### config.mk
export PLATFORM = asap7
export DESIGN_NAME = masked_share_encoder
export DESIGN_NICKNAME = d
export VERILOG_FILES = /design/src/rtl/masked_share_encoder.sv
export SDC_FILE = /design/constraint.sdc
export NUM_CORES = 1
export LEC_CHECK = 0
export ABC_AREA = 1
export BUFFER_PORTS_ARGS = -buffer_cell BUFx3_ASAP7_75t_R
export CAP_MARGIN = 20
export CORE_MARGIN = 3
export CORE_UTILIZATION = 45
export CORNER = WC
export CTS_CLUSTER_SIZE = 10
export DETAILED_ROUTE_END_ITERATION = 8
export GPL_TIMING_DRIVEN = 0
export PLACE_DENSITY = 0.82
export SLEW_MARGIN = 20
export SYNTH_ARGS = -nofsm -noshare
export SYNTH_HDL_FRONTEND = slang
export SYNTH_SLANG_ARGS = --single-unit
### constraint.sdc
# times in ps, capacitances in fF
create_clock -name clk -period 801 [get_ports clk]
set_input_delay 40.05 -clock clk [delete_from_list [all_inputs] [get_ports clk]]
set_output_delay 40.05 -clock clk [all_outputs]
set_load 2 [all_outputs]
### src/rtl/masked_share_encoder.sv
// Boolean masking encoder: splits an unmasked word into security_order+1 shares
// using one beat of fresh randomness per word; shares leave from registers only.
module masked_share_encoder #(
   parameter int unsigned security_order = 1,
   parameter int unsigned width          = 8
) (
   input  logic                                                         clk,
   input  logic                                                         rst,
   input  logic [width-1:0]                                             in_data,
   input  logic                                                         in_valid,
   output logic                                                         in_ready,
   input  logic [((security_order == 0) ? 1 : security_order*width)-1:0] rnd,
   input  logic                                                         rnd_valid,
   output logic                                                         rnd_ready,
   output logic [(security_order+1)*width-1:0]                          out_shares,
   output logic                                                         out_valid,
   input  logic                                                         out_ready
);

   localparam int unsigned D    = security_order;
   localparam int unsigned N    = D + 1;
   localparam int unsigned SH_W = N * width;

   typedef enum logic [1:0] {
      IDLE     = 2'd0,
      WAIT_RND = 2'd1,
      OUT      = 2'd2
   } state_t;

   state_t            state_q, state_d;
   logic [width-1:0]  hold_q, hold_d;
   logic [SH_W-1:0]   shares_q, shares_d;
   logic [SH_W-1:0]   enc;

   // Share encoding: shares 1..d are raw randomness, share 0 absorbs the data
   for (genvar k = 0; k < int'(width); k++) begin : g_bit
      logic [D:0] sh;
      if (D == 0) begin : g_unmasked
         assign sh[0] = hold_q[k];
      end else begin : g_masked
         for (genvar s = 1; s <= int'(D); s++) begin : g_share
            assign sh[s] = rnd[k*int'(D) + s - 1];
         end
         assign sh[0] = hold_q[k] ^ (^sh[D:1]);
      end
      assign enc[k*int'(N) +: int'(N)] = sh;
   end

   always_ff @(posedge clk or posedge rst) begin
      if (rst) begin
         state_q  <= IDLE;
         hold_q   <= '0;
         shares_q <= '0;
      end else begin
         state_q  <= state_d;
         hold_q   <= hold_d;
         shares_q <= shares_d;
      end
   end

   always_comb begin
      state_d   = state_q;
      hold_d    = hold_q;
      shares_d  = shares_q;
      rnd_ready = 1'b0;
      case (state_q)
         IDLE: begin
            if (in_valid) begin
               hold_d  = in_data;
               state_d = WAIT_RND;
            end
         end
         WAIT_RND: begin
            // With no masking there is nothing to wait for, so the beat is implicit
            rnd_ready = (D == 0) ? 1'b1 : rnd_valid;
            if (rnd_ready) begin
               shares_d = enc;
               state_d  = OUT;
            end
         end
         OUT: begin
            if (out_ready) begin
               shares_d = '0;
               hold_d   = '0;
               state_d  = IDLE;
            end
         end
         default: state_d = IDLE;
      endcase
   end

   assign in_ready   = (state_q == IDLE);
   assign out_valid  = (state_q == OUT);
   assign out_shares = shares_q;

endmodule

==> Word-level counts from Yosys, hierarchy flattened <==
Index checks and enable logic that the tools add are counted.
{ "classes": {"eq_ne": 5, "mux": 11, "n_bitwise": 8, "reduce_logical": 6} }
{ "ops": {"columns": ["operator", "count"], "rows": [
  ["two-way mux 16 bit", 2],
  ["case mux 16 bit (2 select lines)", 1],
  ["two-way mux 8 bit", 2],
  ["case mux 8 bit (2 select lines)", 1],
  ["AND reduction 3 bit", 3],
  ["XOR 1 bit", 8],
  ["two-way mux 2 bit", 3],
  ["case mux 2 bit (3 select lines)", 1],
  ["!= test 2 bit, second input constant", 2],
  ["nonzero test 2 bit", 2],
  ["== test 2 x 1 -> 1 bit, second input constant", 1],
  ["== test 2 bit, second input constant", 1],
  ["logical NOT 2 bit", 1],
  ["!= test 2 x 1 -> 1 bit, second input constant", 1],
  ["two-way mux 1 bit", 1]
]} }
{ "word_totals": {"ff_bits": 26, "inputBits": 21, "out_inout_bits": 19, "wordCells": 33} }

==> Logic depth before layout (Yosys ltp) <==
Gate-level depths: netlist (run 1).
{ "depth": {"depth_word": 3, "ltp_mapped": 8, "depth_no_buf": 6} }

==> Worst setup path before layout (run 1) <==
OpenSTA, ideal clock, no wires.
{ "synth_path": {"kind": "flip-flop to flip-flop", "startpoint": "register state_q[0]", "endpoint": "register shares_q[0] (netlist: out_shares[0])", "setup_time_ps": 36.6, "arrival_ps": 386.4, "t_required_ps": 764.4, "slack_ps": 378.0, "stages_incl_launch_ff": 8, "n_path_buf": 1, "cell_sequence": "DFFASRHQNx1 -> INVx4 -> NOR2x2 -> NAND2x2 -> NAND2x2 -> BUFx12f -> NAND2x2 -> NAND2x2"} }
{ "synth_via": {"elab_chain_len": 3, "word_cells_on_any_way": 7, "classes_between": "eq/ne (4); mux (1); reduce/logical (2)"} }
{ "synth_lines": {"columns": ["item", "line", "rtl"], "rows": [
  ["from (decl)", "30", "state_t state_q, state_d;"],
  ["from (signal assigned)", "55", "state_q <= state_d;"],
  ["== test 2 bit (*)", null, null],
  ["net out_valid", "16", "output logic out_valid,"],
  ["!= test 2 x 1 -> 1 bit (no line) / nonzero test 2 bit (equally long branches)", null, null],
  ["AND reduction 3 bit (no line)", null, null],
  ["to (signal assigned)", "57", "shares_q <= shares_d;"],
  ["to (decl)", "32", "logic [SH_W-1:0] shares_q, shares_d;"]
]} }
Mark *: on every way through the listed nets, which the timed path passes. The rest lies on a longest branch.
A chain may end at the register's enable or synchronous reset.

==> Worst setup path after layout (run 1) <==
{ "layout_path": {"startpoint": "register state_q[1]", "endpoint": "output port rnd_ready"} }
{ "layout_via": {"elab_chain_len": 2} }
{ "layout_lines": {"columns": ["item", "line", "rtl"], "rows": [
  ["== test 2 x 1 -> 1 bit", "66", "case (state_q)"],
  ["two-way mux 1 bit", "66", null],
  ["to (decl)", "14", "output logic rnd_ready,"]
]} }
Every way passes these cells.

==> results of run 1 <==
## sequential cells by signal (all words and copies together), names as in the netlist
signal      count
state_q         2
out_shares     16
hold_q          8
## per-layer routing
metal,global-route usage,wire [µm]
M5,0.0169,35
M3,0.0611,194
M2,0.0627,144
M4,0.0262,68
M6,0,0
M7,0,0
## logic make-up after synthesis
| family | share of synthesized area |
|---|---|
| AO/OA/AOI/OAI | 0.139 |
| buffers and inverters | 0.0704 |
| flip-flops | 0.462 |
| other | 0.00205 |
| AND/OR/NAND/NOR | 0.327 |
## cell usage in the layout, fill, tap and decap left out
cell / n
BUFx12f: 1
INVx1: 19
BUFx10: 1
OR2x2: 8
AOI21x1: 8
DFFASRHQNx1: 26
NOR2x1: 2
BUFx6f: 1
NAND2x1: 37
INVx4: 1
OAI21x1: 16
NOR3x1: 2
INVx3: 1
AND3x1: 1
NOR2x2: 1
BUFx2: 24
BUFx3: 39
AO21x1: 2
NAND3x1: 8
NAND2x2: 7
INVx2: 2
TIEHIx1: 26
## where the power goes
part	internal, W	switching (W)	total (W)
clock	0.00000352	0.00000944	0.0000130
sequential	0.0000483	0.0000109	0.0000592
combinational	0.0000400	0.0000497	0.0000900
## worst max-delay path, cell delays in order (launching register included)
cell         delay, ps
DFFASRHQNx1        109
BUFx6f              39
INVx1               16
NOR2x1              28
NAND2x2             71
INVx2               65
BUFx3               50
## area by class of cell
cell class              instances  share of cell area
clock inverters                 1             0.00250
multi-input cells              92               0.340
well taps                      48              0.0479
flip-flops and latches         26               0.337
tie cells                      26              0.0389
inverters                      22              0.0354
clock buffers                   3             0.00749
plain buffers                   3              0.0165
repair buffers                 60               0.174
## through the flow
step | utilization | instances | instance area [µm²] | power, W
2_1_floorplan | - | 169 | 22.4 | 0.000125
3_3_place_gp | 0.613 | 256 | 27.3 | 0.000149
3_5_place_dp | 0.618 | 257 | 27.5 | 0.000151
4_1_cts | 0.656 | 280 | 29.1 | 0.000164
5_1_grt | 0.657 | 281 | 29.2 | 0.000170
6_report | 0.657 | 281 | 29.2 | 0.000162
## what timing repair did
action,in CTS,in global routing
hold buffers,19,1
gates resized for setup,0,0
endpoints found under the hold margin,29,1
## worst min path at each step
stage,from,end,slack (ps),cells after the start
final,in_data[5],hold_q[5],4,4
after global routing,in_data[5],hold_q[5],2,4
after CTS,in_data[0],hold_q[0],2,4
after detailed placement,rst,out_shares[7],63,2
after global placement,in_data[2],hold_q[2],75,3
after floorplan,in_data[0],hold_q[0],50,2
==> results.sh, run 1 <==
export IMPL_drive_gt1_frac=0.369
export IMPL_fmaxAchievable_mhz=2000
export IMPL_start_util=0.480
export IMPL_worst_slack_ps=301
export IMPL_r2r_end="out_shares[2]"
export IMPL_nets=255
export IMPL_grt_start_max_net_pins=16
export IMPL_first_global_vias=1429
export IMPL_ir_drop_uv=1350
export IMPL_cts_clk_slew_worst_paths_ps=73
export IMPL_grt_overflow=0
export IMPL_ys_seq_area_frac=0.462
export IMPL_reg2reg_slack_ps=344
export IMPL_syn_to_final_growth_pct=36.9
export IMPL_grt_use_total=0.0338
export IMPL_first_iter_violations=22
export IMPL_coreArea_um2=44.4
export IMPL_synthFlopType="DFFASRHQNx1"
export IMPL_fin_crit_ps=500
export IMPL_clockBufferDepth=2
export IMPL_cts_inserted_buffers=3
export IMPL_holdWs_ps=3.84
export IMPL_worst_ep_required_time_ps=761
export IMPL_synth_top_area_frac=0.462
export IMPL_slew_violations=0
export IMPL_cts_root_buffer_cell="BUFx2"
export IMPL_period_share=0.624
export IMPL_finalSetupTns_ps=0
export IMPL_skew_ps=7.90
export IMPL_yosys_top_cells_count="NAND2x1, DFFASRHQNx1, INVx1"
export IMPL_dp_hpwl_um=367
export IMPL_clk_insertion_delay_late_ps=76
export IMPL_relSlewSlack=0.588
export IMPL_netlist_area_um2=21.3
export IMPL_dieArea_um2=166
export IMPL_r2r_cells=7
export IMPL_status="completed"
export IMPL_io_pins=40
export IMPL_fp_row_count=24
export IMPL_cts_tree="built"
export IMPL_totalWireLength_um=442
export IMPL_ys_ff_latch=26
export IMPL_dieHeight_um=12.9
export IMPL_cp_end_kind="output pin"
export IMPL_multi_input_area_um2=9.94
export IMPL_async_flop_share=1.00
export IMPL_ant_nets=0
export IMPL_place_ws_ps=352
export IMPL_netlist_instances=144
export IMPL_io_buffers=39
export IMPL_diodes=0
export IMPL_setup_viol=0
export IMPL_timing_rr_start="state_q[0]"
export IMPL_drc_errors=0
export IMPL_vias=1475
export IMPL_hold_viol=0
export IMPL_fill_cells=248
export IMPL_yosysTopAreaCell="DFFASRHQNx1"
export IMPL_viasPerCell=5.25
export IMPL_p_leak_nw=280
export IMPL_setup_worst_path_end="rnd_ready"
export IMPL_globalplace_congestion=0.470
export IMPL_yosys_top_cells_area="DFFASRHQNx1, NAND2x1, OAI21x1, NAND3x1, NAND2x2"
export IMPL_cts_setup_buffers=0
export IMPL_dieWidth_um=12.9
export IMPL_yosysMostFrequentCell="NAND2x1"
export IMPL_critical_path_arrival_ps=460
export IMPL_power_density_mw_per_mm2=5550
export IMPL_h_tree_depth=1
export IMPL_cts_sinks=26
export IMPL_maxCapViolations=0
export IMPL_worst_pin_slew_ps=132
export IMPL_post_synth_cell_area_avg_um2=0.148
export IMPL_rsz0062_at_grt="false"
export IMPL_grt_first_pass_wirelength_um=714
export IMPL_routedWlPerCell_um=1.57
export IMPL_cp_start_kind="flop"
export IMPL_cp_startpoint="state_q[1]"
export IMPL_cp_max_fo=10
export IMPL_regArea_um2=9.86
export IMPL_worstSetupPathType="reg -> out"
export IMPL_firstDrtPassIters=3
export IMPL_hold_class="in -> reg"
export IMPL_synth_cell_types=19
export IMPL_yosys_warnings=1
Note: power is estimated with default switching activity, not from simulation.
==> inputs of run 2 (changes only) <==
Clock period 801 ps to 510 ps, I/O delays scaled along.
==> run 2 against run 1 <==
First-iteration DRC count down 45%. Non-clock buffer count rose by 18. Wire length is 4.5% higher. Cell count increased by 6.4%. Clock-buffer cell count is the same. Setup slack worse by 280 ps. Register-to-register slack worse by 290 ps. Combinational power is 60% higher. Flip-flop and latch count unchanged. Global-route usage increased by 0.16 points. Sequential power grew 57%. Largest cell class unchanged.
==> results.sh, run 2 (synthesized netlist as in run 1, its figures left out) <==
export IMPL_cp_end_kind="output pin"
export IMPL_h_tree_depth=1
export IMPL_worst_pin_slew_ps=132
export IMPL_wl_m4_um=67
export IMPL_cts_clk_slew_worst_paths_ps=72
export IMPL_cts_sinks=26
export IMPL_dieWidth_um=12.9
export IMPL_grt_use_total=0.0354
export IMPL_firstDrtPassIters=3
export IMPL_routedWlPerCell_um=1.55
export IMPL_dp_hpwl_um=367
export IMPL_cts_root_buffer_cell="BUFx2"
export IMPL_ir_drop_uv=2190
export IMPL_cts_tree="built"
export IMPL_finalSetupTns_ps=0
export IMPL_dpl_cell_area_um2=27.5
export IMPL_first_global_vias=1550
export IMPL_skew_ps=7.61
export IMPL_drc_errors=0
export IMPL_first_iter_violations=12
export IMPL_path_cells="BUFx6f, INVx1, NOR2x1, NAND2x2, INVx2, BUFx3"
export IMPL_fin_crit_ps=486
export IMPL_viasPerCell=5.16
export IMPL_io_buffers=39
export IMPL_relSlewSlack=0.588
export IMPL_coreArea_um2=44.4
export IMPL_vias=1544
export IMPL_drive_gt1_frac=0.414
export IMPL_hold_viol=0
export IMPL_p_leak_nw=298
export IMPL_start_util=0.480
export IMPL_dp_cells=257
export IMPL_cp_start_kind="flop"
export IMPL_postLayoutCellArea_um2=30.5
export IMPL_syn_to_final_growth_pct=43.0
export IMPL_cp_slowest_cell="DFFASRHQNx1"
export IMPL_cts_setup_buffers=0
export IMPL_grt_start_max_net_pins=16
export IMPL_cp_max_fo=10
export IMPL_dieArea_um2=166
export IMPL_cpLargestDelayFamily="buffers and inverters"
export IMPL_critical_path_arrival_ps=461
export IMPL_period_share=0.954
export IMPL_fp_row_count=24
export IMPL_largest_reg_flops=16
export IMPL_diodes=0
export IMPL_m3_length_um=217
export IMPL_worstPathBufferInverterCount=4
export IMPL_final_common_cell="BUFx2"
export IMPL_slew_violations=0
export IMPL_ant_nets=0
export IMPL_layout_common_cells="BUFx2, BUFx3, NAND2x1"
export IMPL_clockBufferDepth=2
export IMPL_dieHeight_um=12.9
export IMPL_rsz0062_at_grt="false"
export IMPL_stdcell_count=299
export IMPL_clk_insertion_delay_late_ps=77
export IMPL_max_stage_delay_ps=109
export IMPL_cts_inserted_buffers=3
export IMPL_worstSetupPathType="reg -> out"
export IMPL_nets=273
export IMPL_grt_overflow=0
export IMPL_fin_util=0.687
export IMPL_totalWireLength_um=462
export IMPL_hold_class="in -> reg"
export IMPL_maxCapViolations=0
export IMPL_fmaxAchievable_mhz=2060
export IMPL_holdWs_ps=2.74
export IMPL_io_pins=40
export IMPL_grt_first_pass_wirelength_um=750
export IMPL_power_density_mw_per_mm2=8440
export IMPL_setup_viol=0
export IMPL_globalplace_congestion=0.470
export IMPL_worst_ep_required_time_ps=485
export IMPL_m2Wirelength_um=147
export IMPL_status="completed"
run 2: repair_timing:
action,in CTS,in global routing
gates resized for setup,0,0
hold buffers,37,1
hold endpoints to repair,33,4
endpoints found under the setup margin,0,0
run 2: power by group:
part	internal, W	switching [W]	leakage (nW)
Combinational	0.0000648	0.0000790	237
Clock	0.00000553	0.0000150	3.89
Sequential	0.0000758	0.0000172	57.1
run 2: area by class of cell:
class                      instances  area (µm²)
fill                             247        13.9
clock buffer                       3       0.219
inverter                          22        1.04
tap                               48        1.40
multi-input combinational         92        9.94
buffer                             3       0.481
timing repair buffer              78        6.39
sequential                        26        9.86
clock inverter                     1      0.0729
tie                               26        1.14
run 2: tightest hold or removal path, stage by stage:
cell and delay, ps:
BUFx3 23, NAND2x2 27, NAND3x1 26, NAND2x1 15
run 2: final timing paths:
check	from	to	slack (ps)	depth (start not counted)
max in group asynchronous	rst	hold_q[2]	386	6
max	state_q[1]	rnd_ready	24	6
min	out_ready	out_shares[14]	3	4
min reg2reg	out_shares[9]	out_shares[9]	80	1
max reg2reg	state_q[0]	out_shares[2]	53	7
min in group asynchronous	rst	out_shares[7]	24	5
run 2: per-layer routing:
layer	vias to the layer above	GRT usage	part of all wire
M7	-	0	0
M6	0	0	0
M5	0	0.0144	0.065
M4	20	0.0257	0.15
M3	88	0.0696	0.47
M2	806	0.0633	0.32
M1	630	-	-
run 2: through the flow:
step | setup WS, ps | power [W]
3_5_place_dp | 61.0 | 0.000236
6_report | 23.7 | 0.000258
5_1_grt | 2.95 | 0.000270
3_3_place_gp | 64.8 | 0.000234
2_1_floorplan | 87.0 | 0.000197
4_1_cts | 25.3 | 0.000260
==> inputs of run 3 (changes only) <==
Settings changed: RECOVER_POWER from default to 25.
Clock period 510 ps to 581 ps, I/O delays scaled along.
==> run 3 against run 2 <==
Sequential power is 12% lower. Register-to-register slack better by 72 ps. Global-route usage stayed put. Combinational power is 13% lower. Non-clock buffer count is 1 lower. Cell count is 0.33% lower. Sequential share of layout area is 0.25 points higher. Power is 12% lower. First-iteration DRC count stayed put.
==> results.sh, run 3 (synthesized netlist as in run 1, its figures left out) <==
export IMPL_hold_class="in -> reg"
export IMPL_switching_share=0.432
export IMPL_min_delay_start="rnd_valid"
export IMPL_timing_rr_start="state_q[0]"
export IMPL_cp_slowest_cell="DFFASRHQNx1"
export IMPL_power_density_mw_per_mm2=7450
export IMPL_cp_start_kind="flop"
export IMPL_fmaxAchievable_mhz=2040
export IMPL_clk_insertion_delay_late_ps=77
export IMPL_dp_cells=257
export IMPL_diodes=0
export IMPL_worst_ep_required_time_ps=552
export IMPL_ant_nets=0
export IMPL_busiest_layer="M3"
export IMPL_setup_viol=0
export IMPL_syn_to_final_growth_pct=41.9
export IMPL_io_pins=40
export IMPL_cts_resized=0
export IMPL_grt_overflow=0
export IMPL_fp_row_count=24
export IMPL_slew_violations=0
export IMPL_drive_gt1_frac=0.408
export IMPL_p_seq_frac=0.362
export IMPL_first_iter_violations=12
export IMPL_grtUsagem2=0.0633
export IMPL_coreArea_um2=44.4
export IMPL_status="completed"
export IMPL_clkPwrFrac=0.080
export IMPL_worstSetupPathType="reg -> out"
export IMPL_power_w=0.000226
export IMPL_critical_path_arrival_ps=460
export IMPL_cts_sinks=26
export IMPL_maxCapViolations=0
export IMPL_firstDrtPassIters=3
export IMPL_totalWireLength_um=462
export IMPL_use_m4=0.0257
export IMPL_globalplace_congestion=0.470
export IMPL_cts_setup_buffers=0
export IMPL_multi_input_area_um2=9.94
export IMPL_dieHeight_um=12.9
export IMPL_stdcell_count=298
export IMPL_vias=1540
export IMPL_grt_first_pass_wirelength_um=750
export IMPL_nets=272
export IMPL_path_cells="BUFx6f, INVx1, NOR2x1, NAND2x2, INVx2, BUFx3"
export IMPL_internal_power_w=0.000128
export IMPL_grt_start_max_net_pins=16
export IMPL_max_stage_delay_ps=108
export IMPL_dieWidth_um=12.9
export IMPL_rsz0062_at_grt="false"
export IMPL_hold_viol=0
export IMPL_cts_tree="built"
export IMPL_cp_max_fo=10
export IMPL_comb_power_share=0.559
export IMPL_ir_drop_uv=1920
export IMPL_final_common_cell="BUFx2"
export IMPL_layout_common_cells="BUFx2, BUFx3, NAND2x1"
export IMPL_cts_root_buffer_cell="BUFx2"
export IMPL_fill_cells=247
export IMPL_cpLargestDelayFamily="buffers and inverters"
export IMPL_finalSetupTns_ps=0
export IMPL_viasPerCell=5.17
export IMPL_worstPathBufferInverterCount=4
export IMPL_io_buffers=39
export IMPL_cts_inserted_buffers=3
export IMPL_fin_crit_ps=490
export IMPL_dieArea_um2=166
export IMPL_largest_reg_flops=16
export IMPL_gr_usage_m3=0.0696
export IMPL_cts_clk_slew_worst_paths_ps=71
export IMPL_start_util=0.480
export IMPL_first_global_vias=1549
export IMPL_period_share=0.843
export IMPL_cp_end_kind="output pin"
export IMPL_grt_use_total=0.0354
export IMPL_clockBufferDepth=2
export IMPL_dp_hpwl_um=367
export IMPL_regArea_um2=9.86
export IMPL_cts_hold_buf=37
export IMPL_cp_startpoint="state_q[1]"
export IMPL_p_leak_nw=293
export IMPL_postLayoutCellArea_um2=30.3
export IMPL_switchingPower_w=0.0000974
export IMPL_worst_pin_slew_ps=157
export IMPL_routedWlPerCell_um=1.55
export IMPL_skew_ps=8.12
export IMPL_drc_errors=0
export IMPL_dpl_cell_area_um2=27.5
export IMPL_h_tree_depth=1
export IMPL_relSlewSlack=0.509
export IMPL_holdWs_ps=0.451
==> run 3: worst paths after layout <==
path | end | slack, ps | depth (start not counted)
hold reg to reg | out_shares[9] | 80 | 1
hold / removal | state_q[0] | 0.5 | 4
setup reg to reg | out_shares[2] | 125 | 7
setup / recovery | rnd_ready | 91 | 6
min in group asynchronous | out_shares[7] | 26 | 4
max in group asynchronous | hold_q[2] | 412 | 5
==> run 3: cell type report <==
cell class / instances / share of cell area
tap: 48 / 0.0462
timing repair buffer: 77 / 0.204
clock inverter: 1 / 0.00241
clock buffer: 3 / 0.00722
multi-input combinational: 92 / 0.328
inverter: 22 / 0.0337
sequential: 26 / 0.325
buffer: 3 / 0.0159
tie: 26 / 0.0375
==> run 3: metal layers <==
metal	routed length (µm)	up-vias
M2	147	807
M5	30	0
M1	-	628
M4	67	20
M7	0	-
M3	217	85
M6	0	0
==> run 3: worst reg2reg max path, stage by stage, from the launching register on <==
cell and delay (ps):
DFFASRHQNx1 135, INVx4 31, NOR2x2 57, NAND2x2 64
NAND2x2 66, BUFx12f 47, NAND2x2 19, NAND2x2 15
==> run 3: per-stage QoR <==
step                worst slack, ps  utilization
floorplan                       158            -
global placement                136        0.613
detailed placement              132        0.618
CTS                            92.8        0.685
global route                   70.4        0.682
finish                         91.5        0.682
==> run 3: power groups by stage <==
stage	Clock [W]	Combinational (W)	Sequential [W]
floorplan	0	0.0000920	0.0000810
global placement	0	0.000123	0.0000827
detailed placement	0	0.000124	0.0000831
CTS	0.0000180	0.000128	0.0000818
global route	0.0000194	0.000134	0.0000830
finish	0.0000179	0.000126	0.0000816
